<file path="src/rtl/hazard_scoreboard.sv">
// Pipeline hazard scoreboard: tracks EX/MEM/WB writers and produces stall, flush,
// forwarding selects and saturating stall/flush statistics for a 5-stage core.
module hazard_scoreboard #(
   parameter int REG_ADDR_W = 5,
   parameter int NUM_SRC    = 2,
   parameter int ZERO_REG   = 31,
   parameter int FWD_EN     = 1,
   parameter int CNT_W      = 16
) (
   input  logic                          clk,
   input  logic                          reset,
   input  logic                          id_valid,
   input  logic [NUM_SRC*REG_ADDR_W-1:0] id_src,
   input  logic [NUM_SRC-1:0]            id_src_used,
   input  logic [REG_ADDR_W-1:0]         id_dst,
   input  logic                          id_wr,
   input  logic                          id_load,
   input  logic                          id_store,
   input  logic                          branch_taken,
   input  logic                          mem_ready,
   output logic                          pc_write,
   output logic                          if_id_write,
   output logic                          ctrl_bubble,
   output logic                          if_flush,
   output logic                          id_flush,
   output logic                          ex_flush,
   output logic                          mem_stall,
   output logic [2*NUM_SRC-1:0]          fwd_sel,
   output logic [CNT_W-1:0]              stall_cnt,
   output logic [CNT_W-1:0]              flush_cnt
);

   localparam logic [REG_ADDR_W-1:0] XZR = REG_ADDR_W'(ZERO_REG);

   function automatic logic [CNT_W-1:0] sat_inc(input logic [CNT_W-1:0] v);
      return (&v) ? v : v + CNT_W'(1);
   endfunction

   function automatic logic src_hit(input logic vld, input logic wr,
                                    input logic [REG_ADDR_W-1:0] dst,
                                    input logic [REG_ADDR_W-1:0] src,
                                    input logic used);
      return vld && wr && used && (dst == src) && (src != XZR);
   endfunction

   logic                          ex_valid_q, ex_valid_d, ex_wr_q, ex_wr_d;
   logic                          ex_load_q, ex_load_d, ex_mem_op_q, ex_mem_op_d;
   logic [REG_ADDR_W-1:0]         ex_dst_q, ex_dst_d;
   logic [NUM_SRC*REG_ADDR_W-1:0] ex_src_q, ex_src_d;
   logic [NUM_SRC-1:0]            ex_src_used_q, ex_src_used_d;
   logic                          mem_valid_q, mem_valid_d, mem_wr_q, mem_wr_d;
   logic                          mem_load_q, mem_load_d, mem_mem_op_q, mem_mem_op_d;
   logic [REG_ADDR_W-1:0]         mem_dst_q, mem_dst_d;
   logic                          wb_valid_q, wb_valid_d, wb_wr_q, wb_wr_d;
   logic [REG_ADDR_W-1:0]         wb_dst_q, wb_dst_d;
   logic [CNT_W-1:0]              stall_cnt_q, stall_cnt_d, flush_cnt_q, flush_cnt_d;
   logic                          hz_stall, flush, stall;

   // Without forwarding every in-flight writer ahead of WB blocks the reader;
   // with forwarding only a load still in EX cannot supply its data in time.
   always_comb begin
      hz_stall = 1'b0;
      for (int i = 0; i < NUM_SRC; i++) begin
         if (src_hit(ex_valid_q, ex_wr_q, ex_dst_q, id_src[i*REG_ADDR_W +: REG_ADDR_W],
                     id_src_used[i]) && (FWD_EN == 0 || ex_load_q))
            hz_stall = 1'b1;
         if (FWD_EN == 0 && src_hit(mem_valid_q, mem_wr_q, mem_dst_q,
                                    id_src[i*REG_ADDR_W +: REG_ADDR_W], id_src_used[i]))
            hz_stall = 1'b1;
      end
      hz_stall = hz_stall & id_valid;
   end

   assign mem_stall   = mem_valid_q & mem_mem_op_q & ~mem_ready;
   assign flush       = branch_taken & ~mem_stall;
   assign stall       = hz_stall & ~flush & ~mem_stall;
   assign pc_write    = ~mem_stall & ~stall;
   assign if_id_write = ~mem_stall & ~stall;
   assign ctrl_bubble = stall;
   assign if_flush    = flush;
   assign id_flush    = flush;
   assign ex_flush    = flush;
   assign stall_cnt   = stall_cnt_q;
   assign flush_cnt   = flush_cnt_q;

   // A load in MEM has no ALU result to forward; the load-use stall keeps
   // that case from reaching EX, so it simply falls back to the regfile.
   always_comb begin
      fwd_sel = '0;
      for (int i = 0; i < NUM_SRC; i++) begin
         if (FWD_EN != 0) begin
            if (src_hit(mem_valid_q, mem_wr_q, mem_dst_q, ex_src_q[i*REG_ADDR_W +: REG_ADDR_W],
                        ex_src_used_q[i] & ex_valid_q))
               fwd_sel[2*i +: 2] = mem_load_q ? 2'b00 : 2'b10;
            else if (src_hit(wb_valid_q, wb_wr_q, wb_dst_q, ex_src_q[i*REG_ADDR_W +: REG_ADDR_W],
                             ex_src_used_q[i] & ex_valid_q))
               fwd_sel[2*i +: 2] = 2'b01;
         end
      end
   end

   always_comb begin
      ex_valid_d    = ex_valid_q;
      ex_wr_d       = ex_wr_q;
      ex_load_d     = ex_load_q;
      ex_mem_op_d   = ex_mem_op_q;
      ex_dst_d      = ex_dst_q;
      ex_src_d      = ex_src_q;
      ex_src_used_d = ex_src_used_q;
      mem_valid_d   = mem_valid_q;
      mem_wr_d      = mem_wr_q;
      mem_load_d    = mem_load_q;
      mem_mem_op_d  = mem_mem_op_q;
      mem_dst_d     = mem_dst_q;
      if (!mem_stall) begin
         mem_valid_d   = ex_valid_q & ~flush;
         mem_wr_d      = ex_wr_q;
         mem_load_d    = ex_load_q;
         mem_mem_op_d  = ex_mem_op_q;
         mem_dst_d     = ex_dst_q;
         ex_valid_d    = id_valid & ~flush & ~hz_stall;
         ex_wr_d       = id_wr;
         ex_load_d     = id_load;
         ex_mem_op_d   = id_load | id_store;
         ex_dst_d      = id_dst;
         ex_src_d      = id_src;
         ex_src_used_d = id_src_used;
      end
      // WB drains while MEM waits on memory, so it sees a bubble.
      wb_valid_d  = mem_valid_q & ~mem_stall;
      wb_wr_d     = mem_wr_q;
      wb_dst_d    = mem_dst_q;
      stall_cnt_d = stall ? sat_inc(stall_cnt_q) : stall_cnt_q;
      flush_cnt_d = flush ? sat_inc(flush_cnt_q) : flush_cnt_q;
   end

   always_ff @(posedge clk or negedge reset) begin
      if (!reset) begin
         ex_valid_q  <= 1'b0;
         mem_valid_q <= 1'b0;
         wb_valid_q  <= 1'b0;
         stall_cnt_q <= '0;
         flush_cnt_q <= '0;
      end else begin
         ex_valid_q  <= ex_valid_d;
         mem_valid_q <= mem_valid_d;
         wb_valid_q  <= wb_valid_d;
         stall_cnt_q <= stall_cnt_d;
         flush_cnt_q <= flush_cnt_d;
      end
   end

   always_ff @(posedge clk) begin
      ex_wr_q       <= ex_wr_d;
      ex_load_q     <= ex_load_d;
      ex_mem_op_q   <= ex_mem_op_d;
      ex_dst_q      <= ex_dst_d;
      ex_src_q      <= ex_src_d;
      ex_src_used_q <= ex_src_used_d;
      mem_wr_q      <= mem_wr_d;
      mem_load_q    <= mem_load_d;
      mem_mem_op_q  <= mem_mem_op_d;
      mem_dst_q     <= mem_dst_d;
      wb_wr_q       <= wb_wr_d;
      wb_dst_q      <= wb_dst_d;
   end

endmodule

</file>
<file path="config.mk">
export PLATFORM = ihp-sg13g2
export DESIGN_NAME = hazard_scoreboard
export DESIGN_NICKNAME = d
export VERILOG_FILES = /design/src/rtl/hazard_scoreboard.sv
export SDC_FILE = /design/constraint.sdc
export NUM_CORES = 1
export LEC_CHECK = 0
export ABC_AREA = 1
export BUFFER_PORTS_ARGS = -buffer_cell sg13g2_buf_4
export CAP_MARGIN = 20
export CORE_UTILIZATION = 30
export CTS_BUF_LIST = sg13g2_buf_8
export DETAILED_ROUTE_END_ITERATION = 6
export PLACE_DENSITY_LB_ADDON = 0.3
export SLEW_MARGIN = 20
export SYNTH_ARGS = -nofsm -noshare
export SYNTH_HDL_FRONTEND = slang
export SYNTH_SLANG_ARGS = --single-unit
</file>
<file path="constraint.sdc">
create_clock -name clk -period 2.1 [get_ports clk]
set_input_delay 0.21 -clock clk [delete_from_list [all_inputs] [get_ports clk]]
set_output_delay 0.21 -clock clk [all_outputs]
set_load 0.05 [all_outputs]
</file>
# Word level (Yosys, flattened, before mapping)
# Cells that the tools add are included.
dict set report op_classes {
  addsub 2
  eq_ne 10
  mux 7
  n_bitwise 21
  reduce_logical 27
}
# op n
set op_table {}
lappend op_table {{adder 16 x 1 -> 16 bit, second input constant} 2}
lappend op_table {{AND reduction 16 bit} 2}
lappend op_table {{equality test 5 bit} 6}
lappend op_table {{logical AND 1 bit} 23}
lappend op_table {{!= test 5 bit, second input constant} 4}
lappend op_table {{bitwise AND 1 bit} 13}
lappend op_table {{inverter 1 bit} 7}
lappend op_table {{2-to-1 mux 2 bit} 3}
lappend op_table {{2-to-1 mux 1 bit} 4}
lappend op_table {{AND reduction 2 bit} 2}
lappend op_table {{OR 1 bit} 1}
dict set report word_totals {
  ff_bits 69
  inputBits 25
  word_cells 84
}

# Longest topological paths before layout
# Gate-level depths: netlist (run 1).
dict set report logic_depth {
  depth_word 12
  depth_mapped 15
  ltp_nobuf 14
}

# Worst setup path after synthesis (run 1)
# OpenSTA, ideal clock, no wires.
dict set report synth_timing {
  path_kind {register to output}
  startpoint {reg ex_dst_q[3]}
  endpoint {out pc_write}
  t_arrival_ns 1.773
  path_slack_ns 0.117
  path_stages_with_launch 10
  cell_sequence {dfrbpq_1 -> xnor2_1 -> nand4_1 -> or3_1 -> o21ai_1 -> nand2_1 -> nor2_1 -> buf_1 -> nor2_1 -> buf_1}
}
dict set report synth_via {
  elab_chain_len 11
  elab_cells_between_ends 15
  classes_between {eq/ne (2); mux (2); bitwise (5); reduce/logical (6)}
}
# element line_no
set synth_lines {}
lappend synth_lines {{start: declaration} 48} ;# logic [REG_ADDR_W-1:0] ex_dst_q, ex_dst_d;
lappend synth_lines {{start signal: assignment} 157} ;# ex_dst_q <= ex_dst_d;
lappend synth_lines {{equality test 5 bit} 43} ;# return vld && wr && used && (dst == src) && (src != XZR);
lappend synth_lines {{logical AND 1 bit (2 in a row)} 43}
lappend synth_lines {{logical AND 1 bit} 65} ;# id_src_used[i]) && (FWD_EN == 0 || ex_load_q))
lappend synth_lines {{2-to-1 mux 1 bit} 64} ;# if (src_hit(ex_valid_q, ex_wr_q, ex_dst_q, id_src[i*REG_ADDR_W +: REG_ADDR_W],
lappend synth_lines {{2-to-1 mux 1 bit *} 64}
lappend synth_lines {{bitwise AND 1 bit *} 71} ;# hz_stall = hz_stall & id_valid;
lappend synth_lines {{bitwise AND 1 bit * (2 in a row)} 76} ;# assign stall = hz_stall & ~flush & ~mem_stall;
lappend synth_lines {{net ctrl_bubble} 23} ;# output logic ctrl_bubble,
lappend synth_lines {{inverter 1 bit *} n/a}
lappend synth_lines {{bitwise AND 1 bit *} n/a}
lappend synth_lines {{end: declaration} 21} ;# output logic pc_write,
# The timed path passes the listed nets; every way through them passes the cells marked *.

# Worst setup path in the final report (run 1)
dict set report layout_timing {
  startpoint {reg flush_cnt_q[0] (netlist: flush_cnt[0])}
  endpoint {reg flush_cnt_q[7] (netlist: flush_cnt[7])}
}
dict set report layout_via {
  elab_chain_len 3
  elab_cells_between_ends 4
  classes_between {add/sub (1); bitwise (1); reduce/logical (2)}
}
# element line_no
set layout_lines {}
lappend layout_lines {{start: declaration} 56} ;# logic [CNT_W-1:0] stall_cnt_q, stall_cnt_d, flush_cnt_q, flush_cnt_d;
lappend layout_lines {{start signal: assignment} 149} ;# flush_cnt_q <= flush_cnt_d;
lappend layout_lines {{branches (longest 3 deep; another with adder 16 x 1 -> 16 bit)} n/a}
# Parallel ways; which one is timed is not known.
# A chain may end at the register's enable or synchronous reset.

==> metrics.md, run 1 <==
| Metric | Value |
|---|---|
| P_leak | `between 0.8 and 0.9 uW` |
| Sequential area share after synthesis | `51.0%` |
| RSZ-0062 raised after global routing | `no` |
| First-pass GRT wire length | `roughly 20000 um` |
| Nets | `approximately 560` |
| Final Hold Violating Endpoints | `0` |
| Number of remaining DRC errors | `0` |
| Vias | `just under 3000` |
| Max-cap viol count | `0` |
| Initial DRC count | `between 100 and 150` |
| Port Buf Inserts | `67` |
| Final antenna diode count | `0` |
| Fmax | `about 530 MHz` |
| First-pass DRT Iterations | `4` |
| Post-layout util | `39.0%` |
| Post-route ant nets | `0` |
| Worst-path clk slew | `30 ps` |
| Worst Setup Start Kind | `flop` |
| Worst Clk Skew | `5.41 ps` |
| Clock H-tree levels | `4` |
| Setup TNS | `0 ps` |
| Row count | `38` |
| Worst Path Required | `~2200 ps` |
| Crit Path Max Fanout | `7` |
| # Taps | `0` |
| Synth unique cells | `28` |
| RePlAce Congestion | `about 0.51` |
| Initial antenna violation count | `0` |
| Ys flop type | `dfrbpq_1` |
| Std-Cell Core Area | `about 0.021 mm2` |
| Vias in the first global route | `approximately 3000` |
| Clock latency on the worst-skew pair | `around 230 ps` |
| Worst Tran Pin Value | `around 230 ps` |
| Avg Inst Size Synth | `about 16 um2` |
| Hpwl dp | `9900 um` |
| Mapped Area | `~0.0066 mm2` |
| Fin. max-slew vios | `0` |
| Ranking of synthesized cells by area | `dfrbpq_1, nand2_1, nand2_2` |
| Critical Path Source | `flush_cnt[0]` |
| # setup viols final | `0` |
| Detailed Route WL | `around 12000 um` |
| CP arrival | `between 2000 and 2500 ps` |
| Yosys top cell area share | `51.0%` |
| Crit Path Category | `flop to flop` |
| Share of cells above drive strength 1 | `roughly a quarter` |
| Drt wl/cell | `22.6 um` |
| P&R area growth vs syn | `25.5%` |
| Die Ht | `approximately 180 um` |
| Ys Warns | `1` |
| Worst R2R Start | `flush_cnt[0]` |
| Endpoint class of the critical path | `flop` |
| Post-synth top area cell | `dfrbpq_1` |
| Post-synthesis register bit count | `~70` |
| Syn Inst Count | `between 400 and 500` |
| Final min period | `around 1900 ps` |
| Chip width | `roughly 180 um` |
| Pre-CTS setup slack | `between 80 and 90 ps` |
| Maximum clock path buffer count | `2` |
| Hold/Removal Path Class | `input port to flop` |
| Power Density | `between 300 and 400 mW/mm2` |
| Post-route clock period utilization | `90.1%` |
| Gr usage total | `around 5.2%` |
| Max IR drop VDD | `9.53 mV` |
| Num CTS Buffers | `17` |
| Largest net degree at the start of global routing | `17` |
| Failing checks | `fanout limit` |
| CTS tree | `built` |
| Post_cts resized | `0` |
| Total gr overflow | `0` |
| Die ar. | `between 0.03 and 0.04 mm2` |
| Post-CTS Setup Bufs | `0` |
| Max_slew headroom | `about nine tenths` |
| CTS Root Cell | `buf_8` |
| Post-synth top cells | `dfrbpq_1, nand2_1, inv_1, nand2_2, nand3_1` |
| Min-delay src | `branch_taken` |
| Pins over their fanout limit | `1` |
| Hold Buf Count CTS | `0` |
| Status | `complete, but fails checks` |
| Boundary Pins | `68` |
| Vias/cell | `~5.3` |
| Most frequent cell after synthesis | `dfrbpq_1` |
| Clock Sinks | `69` |
| Final setup margin | `around 210 ps` |
| Initial core utilization | `between 30% and 40%` |
-- metal layers --
| metal | up-vias | wire (um) | GRT usage [%] |
|---|---|---|---|
| Metal5 | - | 0 | 0 |
| Metal4 | 0 | 217 | 0 |
| Metal3 | 40 | 5320 | 8.23 |
| Metal2 | 1256 | 6810 | 13.2 |
| Metal1 | 1618 | - | - |
-- layout make-up --
class                      count  area (um2)
clock inverter                11        59.9
clock buffer                  17         401
multi-input combinational    278        2820
sequential                    69        3380
fill                        1347       13000
inverter                      48         261
tie                           34         247
timing repair buffer          90        1150
-- metrics by stage --
step | cells | hold slack [ps] | area, um2 | power [uW]
2_1_floorplan | 444 | 203 | 6870 | 2200
3_3_place_gp | 518 | 216 | 7850 | 2340
3_5_place_dp | 518 | 216 | 7850 | 2350
4_1_cts | 546 | 129 | 8310 | 3340
5_1_grt | 547 | 112 | 8320 | 3440
6_report | 547 | 145 | 8320 | 3310
-- state kept, by name (all words and copies together) (netlist names), 2 cells and up --
signal         count
mem_dst_q          5
ex_src_used_q      2
stall_cnt         16
wb_dst_q           5
flush_cnt         16
ex_src_q          10
ex_dst_q           5
-- power by group --
| part | switching (uW) | internal, uW |
|---|---|---|
| combinational | 217 | 157 |
| sequential | 71.4 | 1890 |
| clock | 376 | 604 |
-- kinds of logic (layout without fill, tap and decap cells) --
family,count (synthesis),after routing,synth area share (%)
AO/OA/AOI/OAI,44,44,6.26
XOR/XNOR,36,36,7.88
buffers and inverters,63,166,6.40
flip-flops,69,69,51.0
multiplexers,7,7,1.92
other,1,34,0.109
AND/OR/NAND/NOR,191,191,26.4
-- worst paths after layout --
path                                 end  slack (ps)  cells past startpoint
setup / recovery            flush_cnt[7]         210                     11
hold / removal               mem_valid_q         140                      2
setup reg to reg            flush_cnt[7]         210                     11
hold reg to reg                  wb_wr_q         220                      0
max in group asynchronous     ex_valid_q        1350                      3
min in group asynchronous  flush_cnt[11]         190                      1
-- layout by cell type (no fill, tap or decap), types with 8 or more instances in the layout --
cell	Yosys	final
dfrbpq_1	69	69
buf_4	3	68
inv_1	48	59
nand2_1	58	58
nand2_2	38	38
nand3_1	35	35
tiehi	1	34
o21ai_1	24	24
xnor2_1	21	21
buf_1	10	20
nor2_1	17	17
buf_8	2	17
xor2_1	15	15
a21oi_1	12	12
nand4_1	8	8
-- critical path, stage by stage (launching register included) --
cell and delay, ps:
dfrbpq_1 230, nand2_2 90, nor3_2 100, nand4_1 210, nor3_2 140, nand4_1 220, nor3_2 150, nand3_1 200
nand2_2 140, buf_2 190, nand2_2 70, nand2_2 30
(Power assumes the default switching activity.)
==> run 2, diff against run 1 <==
--- a/config.mk
+++ b/config.mk
@@ -11,7 +11,7 @@
 export CORE_UTILIZATION = 30
 export CTS_BUF_LIST = sg13g2_buf_8
 export DETAILED_ROUTE_END_ITERATION = 6
-export PLACE_DENSITY_LB_ADDON = 0.3
+export GPL_TIMING_DRIVEN = 0
 export SLEW_MARGIN = 20
 export SYNTH_ARGS = -nofsm -noshare
 export SYNTH_HDL_FRONTEND = slang
==> constraint.sdc (replaced) <==
create_clock -name clk -period 2.4 [get_ports clk]
set_input_delay 0.24 -clock clk [delete_from_list [all_inputs] [get_ports clk]]
set_output_delay 0.24 -clock clk [all_outputs]
set_load 0.05 [all_outputs]
==> run 2 against run 1 <==
The run still ends with fanout limit unresolved; cell count grew 2.6%; critical path depth grew 4; non-clock buffer count grew 14; wire length grew 9.1%; cell area grew 1.8%; register-to-register slack gained 30 ps; clock skew grew 0.69 ps; sequential power shrank 13%; worst setup slack gained 29 ps; sequential share of layout area shrank 0.71 points; hold slack gained 17 ps; sequential cell count is the same; critical path type unchanged; critical endpoint is now flush_cnt[6]; largest cell class unchanged.
==> metrics.md, run 2 (same netlist as run 1, synthesis figures left out) <==
| Metric | Value |
|---|---|
| Status | `complete, but fails checks` |
| Failing checks | `fanout limit` |
| Max_slew headroom | `88.5%` |
| Max-cap viol count | `0` |
| Metal2 WL | `about 7000 um` |
| Seq pwr share | `slightly below 60%` |
| Final Hold Violating Endpoints | `0` |
| Commonest non-fill, non-tap cell in the layout | `buf_4` |
| Worst Setup Start Kind | `flop` |
| Worst Path Required | `about 2500 ps` |
| WP buf/inv | `5` |
| Crit Path Max Fanout | `8` |
| Fin. max-slew vios | `0` |
| Sw power | `around 600 uW` |
| Worst path max stage delay | `~250 ps` |
| Largest net degree at the start of global routing | `17` |
| Max IR drop VDD | `~13 mV` |
| Number of remaining DRC errors | `0` |
| Clk pwr share | `approximately 30%` |
| Critical path depth in cells | `15` |
| Chip width | `184 um` |
| Initial DRC count | `approximately 160` |
| Placed instance count | `around 530` |
| Post_cts resized | `0` |
| Total gr overflow | `0` |
| Vias/cell | `around 5.5` |
| RePlAce Congestion | `0.485` |
| Clock H-tree levels | `4` |
| Worst R2R Path Depth | `15` |
| First-pass GRT wire length | `~22000 um` |
| Nets | `about 580` |
| Power Density | `about 340 mW/mm2` |
| Port Buf Inserts | `between 60 and 70` |
| Crit Path Category | `flop to flop` |
| Row count | `38` |
| Detailed Route WL | `13500 um` |
| Final antenna diode count | `0` |
| GR Metal3 Demand/Resource | `8.97%` |
| Vias | `a little over 3000` |
| Die Ht | `184 um` |
| Worst Clk Skew | `just over 6 ps` |
| Vias in the first global route | `between 3000 and 4000` |
| Endpoint class of the critical path | `flop` |
| Most frequent cells in the layout | `buf_4, dfrbpq_1, inv_1, nand2_1, nand2_2` |
| Logic pwr share | `between 10% and 20%` |
| CP arrival | `between 2000 and 2500 ps` |
| Setup TNS | `0 ps` |
| Clock Sinks | `69` |
| Initial antenna violation count | `0` |
| Cell count of the worst hold path | `2` |
| Num CTS Buffers | `17` |
| Initial core utilization | `31.1%` |
| Finished Layout Cells | `roughly 560` |
| Metal4 WL post-DR | `between 300 and 400 um` |
| WL Metal3 | `about 6000 um` |
| Std-Cell Core Area | `approximately 0.021 mm2` |
| Clock latency on the worst-skew pair | `about 230 ps` |
| RSZ-0062 raised after global routing | `no` |
| Global routing Metal2 resource utilization | `between 10% and 20%` |
| Sw Ratio | `around 20%` |
| Drt wl/cell | `24.0 um` |
| Slowest stage cell, crit path | `buf_1` |
| Worst-path clk slew | `about 30 ps` |
| Worst-path cell chain | `nand2_2, nor3_2, nand4_1, nor3_2, nand4_1, buf_2, nor3_2, nand3_1, buf_4, buf_1, nand2_2, buf_8, buf_1, nand2_2, nand2_2` |
| Post-route clock period utilization | `90.1%` |
| Final min period | `~2200 ps` |
| Busiest grt layer | `Metal2` |
| Gr usage total | `~5.7%` |
| Most frequent CP cell | `nand2_2` |
| Die ar. | `roughly 0.034 mm2` |
| Post-route ant nets | `0` |
| P_leak | `roughly 0.84 uW` |
| P_int | `~2300 uW` |
| First-pass DRT Iterations | `4` |
| Hpwl dp | `10600 um` |
| Worst Tran Pin Value | `approximately 290 ps` |
| CTS Root Cell | `buf_8` |
| Share of cells above drive strength 1 | `24.4%` |
| Sequential cell area | `around 0.0034 mm2` |
| Largest delay contributor family on the critical path | `simple AND/OR/NAND/NOR gates` |
| Hold/Removal Path Class | `input port to flop` |
| Number of fill cells in the layout | `1369` |
| Maximum clock path buffer count | `2` |
| CTS tree | `built` |
| Fmax | `462 MHz` |
| # Taps | `0` |
| Pins over their fanout limit | `1` |
| Boundary Pins | `~70` |
| Multi-input gate area | `0.00282 mm2` |
| # setup viols final | `0` |
| P&R area growth vs syn | `27.7%` |
| Global Route Metal4 Usage | `0.0930%` |
run 2: power by group through the flow:
stage | combinational, uW | clock, uW | sequential [uW]
after global placement | 328 | 0 | 1720
after floorplan | 161 | 0 | 1770
after CTS | 342 | 889 | 1710
final | 339 | 867 | 1710
after detailed placement | 341 | 0 | 1730
after global routing | 373 | 942 | 1720
run 2: path summary, 6_finish.rpt:
path	from	endpoint	slack [ps]
worst min-delay path	branch_taken	mem_valid_q	160
max in group asynchronous	reset	flush_cnt[11]	1640
min in group asynchronous	reset	stall_cnt[9]	350
worst max-delay path	flush_cnt[0]	flush_cnt[6]	240
worst min register to register	mem_wr_q	wb_wr_q	220
worst max register to register	flush_cnt[0]	flush_cnt[6]	240
run 2: layout make-up:
class | instances | area share [%]
Buffer | 15 | 1.93
Clock buffer | 17 | 4.74
Clock inverter | 11 | 0.707
Inverter | 48 | 3.09
Multi-Input combinational cell | 278 | 33.3
Sequential cell | 69 | 39.9
Tie cell | 34 | 2.92
Timing Repair Buffer | 89 | 13.4
run 2: per-layer routing:
layer   part of all wire, %  up-vias
Metal3                   44       66
Metal4                  2.6        0
Metal2                   53     1387
Metal5                    0        -
Metal1                    -     1645
run 2: per-stage QoR:
| stage | setup WS [ps] | hold slack (ps) | total power [uW] | cell area, um2 | utilization [%] |
|---|---|---|---|---|---|
| after global routing | 3.66 | 140 | 3040 | 8460 | 39.7 |
| after floorplan | 370 | 203 | 1930 | 6870 | - |
| after CTS | 131 | 148 | 2940 | 8450 | 39.7 |
| final | 237 | 162 | 2920 | 8460 | 39.7 |
| after global placement | 298 | 213 | 2050 | 7840 | 36.8 |
| after detailed placement | 156 | 211 | 2070 | 7990 | 37.5 |
run 2: repair_timing:
item | in CTS | in global routing
setup endpoints to repair | 0 | 8
hold buffers | 0 | 0
setup buffers | 0 | 2
==> run 3, diff against run 2 <==
==> constraint.sdc (replaced) <==
create_clock -name clk -period 1.76 [get_ports clk]
set_input_delay 0.176 -clock clk [delete_from_list [all_inputs] [get_ports clk]]
set_output_delay 0.176 -clock clk [all_outputs]
set_load 0.05 [all_outputs]
==> run 3 against run 2 <==
First-iteration DRC count rose by 6.1%; clock skew fell by 3.6 ps; register-to-register slack got worse by 150 ps; count of clock-buffer cells in the layout did not move; sequential share of layout area fell by 2.3 points; sequential power rose by 36%; critical path type unchanged; critical endpoint is now flush_cnt[5]; clock power rose by 37%; the flow still finishes with violations (fanout limit); global-route usage rose by 0.21 points; largest power group unchanged; worst setup slack got worse by 150 ps.
==> metrics.md, run 3 (same netlist as run 1, synthesis figures left out) <==
| Metric | Value |
|---|---|
| Status | `complete, but fails checks` |
| Failing checks | `fanout limit` |
| Multi-input gate area | `0.00286 mm2` |
| Clock Sinks | `69` |
| Port Buf Inserts | `67` |
| Hold/Removal Path Class | `input port to flop` |
| Worst Clk Skew | `between 2 and 2.5 ps` |
| Row count | `38` |
| P_leak | `between 0.8 and 0.9 uW` |
| Clock latency on the worst-skew pair | `230 ps` |
| Post-route clock period utilization | `approximately 95%` |
| Worst R2R Path Depth | `14` |
| Sequential cell area | `around 0.0034 mm2` |
| Maximum clock path buffer count | `2` |
| Endpoint class of the critical path | `flop` |
| # Taps | `0` |
| P_int | `~3200 uW` |
| Die ar. | `roughly 0.034 mm2` |
| Number of fill cells in the layout | `1300` |
| Min-delay src | `branch_taken` |
| Final min period | `approximately 1700 ps` |
| Pins over their fanout limit | `1` |
| Nets | `around 630` |
| Num CTS Buffers | `17` |
| FF-to-FF End | `flush_cnt[5]` |
| CP arrival | `~1800 ps` |
| CTS Root Cell | `buf_8` |
| Largest delay contributor family on the critical path | `simple AND/OR/NAND/NOR gates` |
| Crit Path Category | `flop to flop` |
| Number of remaining DRC errors | `0` |
| Worst Setup Start Kind | `flop` |
| Die Ht | `between 150 and 200 um` |
| Worst R2R Start | `flush_cnt[2]` |
| Worst Path Required | `approximately 1900 ps` |
| Max_slew headroom | `about nine tenths` |
| Vias/cell | `approximately 5.4` |
| Clk pwr share | `about 30%` |
| Worst-path cell chain | `inv_2, nor3_2, nand4_1, nor3_2, nand4_1, buf_1, nor3_2, nand3_1, buf_4, buf_4, buf_4, buf_4, nand3_1, nand2_2` |
| CTS tree | `built` |
| Logic pwr share | `between 10% and 20%` |
| Seq pwr share | `a little under 60%` |
| Post-route ant nets | `0` |
| Fmax | `roughly 600 MHz` |
| Cell count of the worst hold path | `2` |
| Worst Tran Pin Value | `roughly 250 ps` |
| Most frequent CP cell | `buf_4` |
| P&R area growth vs syn | `36.4%` |
| Boundary Pins | `68` |
| Cell area after layout | `roughly 0.0090 mm2` |
| Hpwl dp | `10500 um` |
| # setup viols final | `0` |
| Gr usage total | `between 5 and 6%` |
| Final Hold Violating Endpoints | `0` |
| Dpl cell area | `~0.008 mm2` |
| Initial antenna violation count | `0` |
| Setup TNS | `0 ps` |
| Drt wl/cell | `roughly 23 um` |
| First-pass DRT Iterations | `4` |
| Std-Cell Core Area | `0.0213 mm2` |
| RePlAce Congestion | `approximately 0.48` |
| Final antenna diode count | `0` |
| Detailed Route WL | `14400 um` |
| First-pass GRT wire length | `approximately 22000 um` |
| Max-cap viol count | `0` |
| Clock H-tree levels | `4` |
| Crit Path Max Fanout | `8` |
| Fin. max-slew vios | `0` |
| Worst path max stage delay | `about 200 ps` |
| Total gr overflow | `0` |
| Hold worst-path end | `mem_valid_q` |
| Share of cells above drive strength 1 | `about 28%` |
| Vias | `3281` |
| Max IR drop VDD | `5.28 mV` |
| Initial DRC count | `around 170` |
| Most frequent cells in the layout | `buf_1, buf_4, dfrbpq_1, nand2_1, inv_1` |
| Vias in the first global route | `3360` |
| Chip width | `about 180 um` |
| Initial core utilization | `between 30% and 40%` |
| WP buf/inv | `6` |
| Sw Ratio | `between 20% and 30%` |
| Largest net degree at the start of global routing | `17` |
| Power Density | `446 mW/mm2` |
| Worst-path clk slew | `around 30 ps` |
| Reg-to-reg setup timing slack | `90 ps` |
| RSZ-0062 raised after global routing | `yes` |
| Sw power | `roughly 830 uW` |
| Slowest stage cell, crit path | `dfrbpq_2` |
-- run 3: cell types whose count changed in the layout (fill, tap and decap cells not counted), sizes merged --
cell / previous run / this run
buf: 121 / 172
-- run 3: worst reg2reg max path, stage delays in order, from the launching register on --
cell	delay (ps)
dfrbpq_2	200
inv_2	40
nor3_2	110
nand4_1	180
nor3_2	130
nand4_1	130
buf_1	110
nor3_2	80
nand3_1	100
buf_4	100
buf_4	100
buf_4	90
buf_4	90
nand3_1	60
nand2_2	50
-- run 3: per-stage QoR --
step	total power, uW	std cells	worst slack [ps]	util, %	hold slack [ps]
after floorplan	2630	444	37.0	-	203
after global placement	2800	511	-123	36.8	211
after detailed placement	2820	531	-457	37.5	216
after CTS	4050	603	-3.28	41.7	87.5
after global routing	4190	612	-27.5	42.4	78.7
final	4030	612	90.7	42.4	106
-- run 3: final cells by class --
| class | count | area share (%) |
|---|---|---|
| Multi-Input combinational cell | 278 | 31.7 |
| Inverter | 48 | 3.05 |
| Clock buffer | 17 | 4.44 |
| Sequential cell | 69 | 37.6 |
| Clock inverter | 11 | 0.662 |
| Buffer | 13 | 1.89 |
| Tie cell | 34 | 2.73 |
| Timing Repair Buffer | 142 | 17.9 |
-- run 3: how the worst max path moves through the flow --
stage,cells after the start,from,slack [ps],endpoint
2_1_floorplan,15,stall_cnt[0],40,stall_cnt[3]
3_3_place_gp,11,ex_valid_q,-120,pc_write
3_5_place_dp,14,flush_cnt[1],-460,flush_cnt[14]
4_1_cts,19,ex_dst_q[2],-3,stall_cnt[2]
5_1_grt,17,stall_cnt[1],-30,stall_cnt[3]
6_report,14,flush_cnt[2],90,flush_cnt[5]
-- run 3: what timing repair did --
item                                    4_1_cts  5_1_grt
hold buffers                                  0        0
endpoints found under the setup margin       28       27
pin swaps                                    13       18
setup buffers                                47       24
gates resized for setup                      31       18
-- run 3: layer usage --
layer   track usage [%]  wire, um
Metal2             15.2      7900
Metal3             9.11      6080
Metal5                0         0
Metal4            0.173       398
-- run 3: power by group through the flow --
stage	registers, uW	logic, uW	clock network [uW]
after floorplan	2410	220	0
after global placement	2350	445	0
after detailed placement	2350	463	0
after CTS	2340	493	1220
after global routing	2340	563	1290
final	2330	513	1190
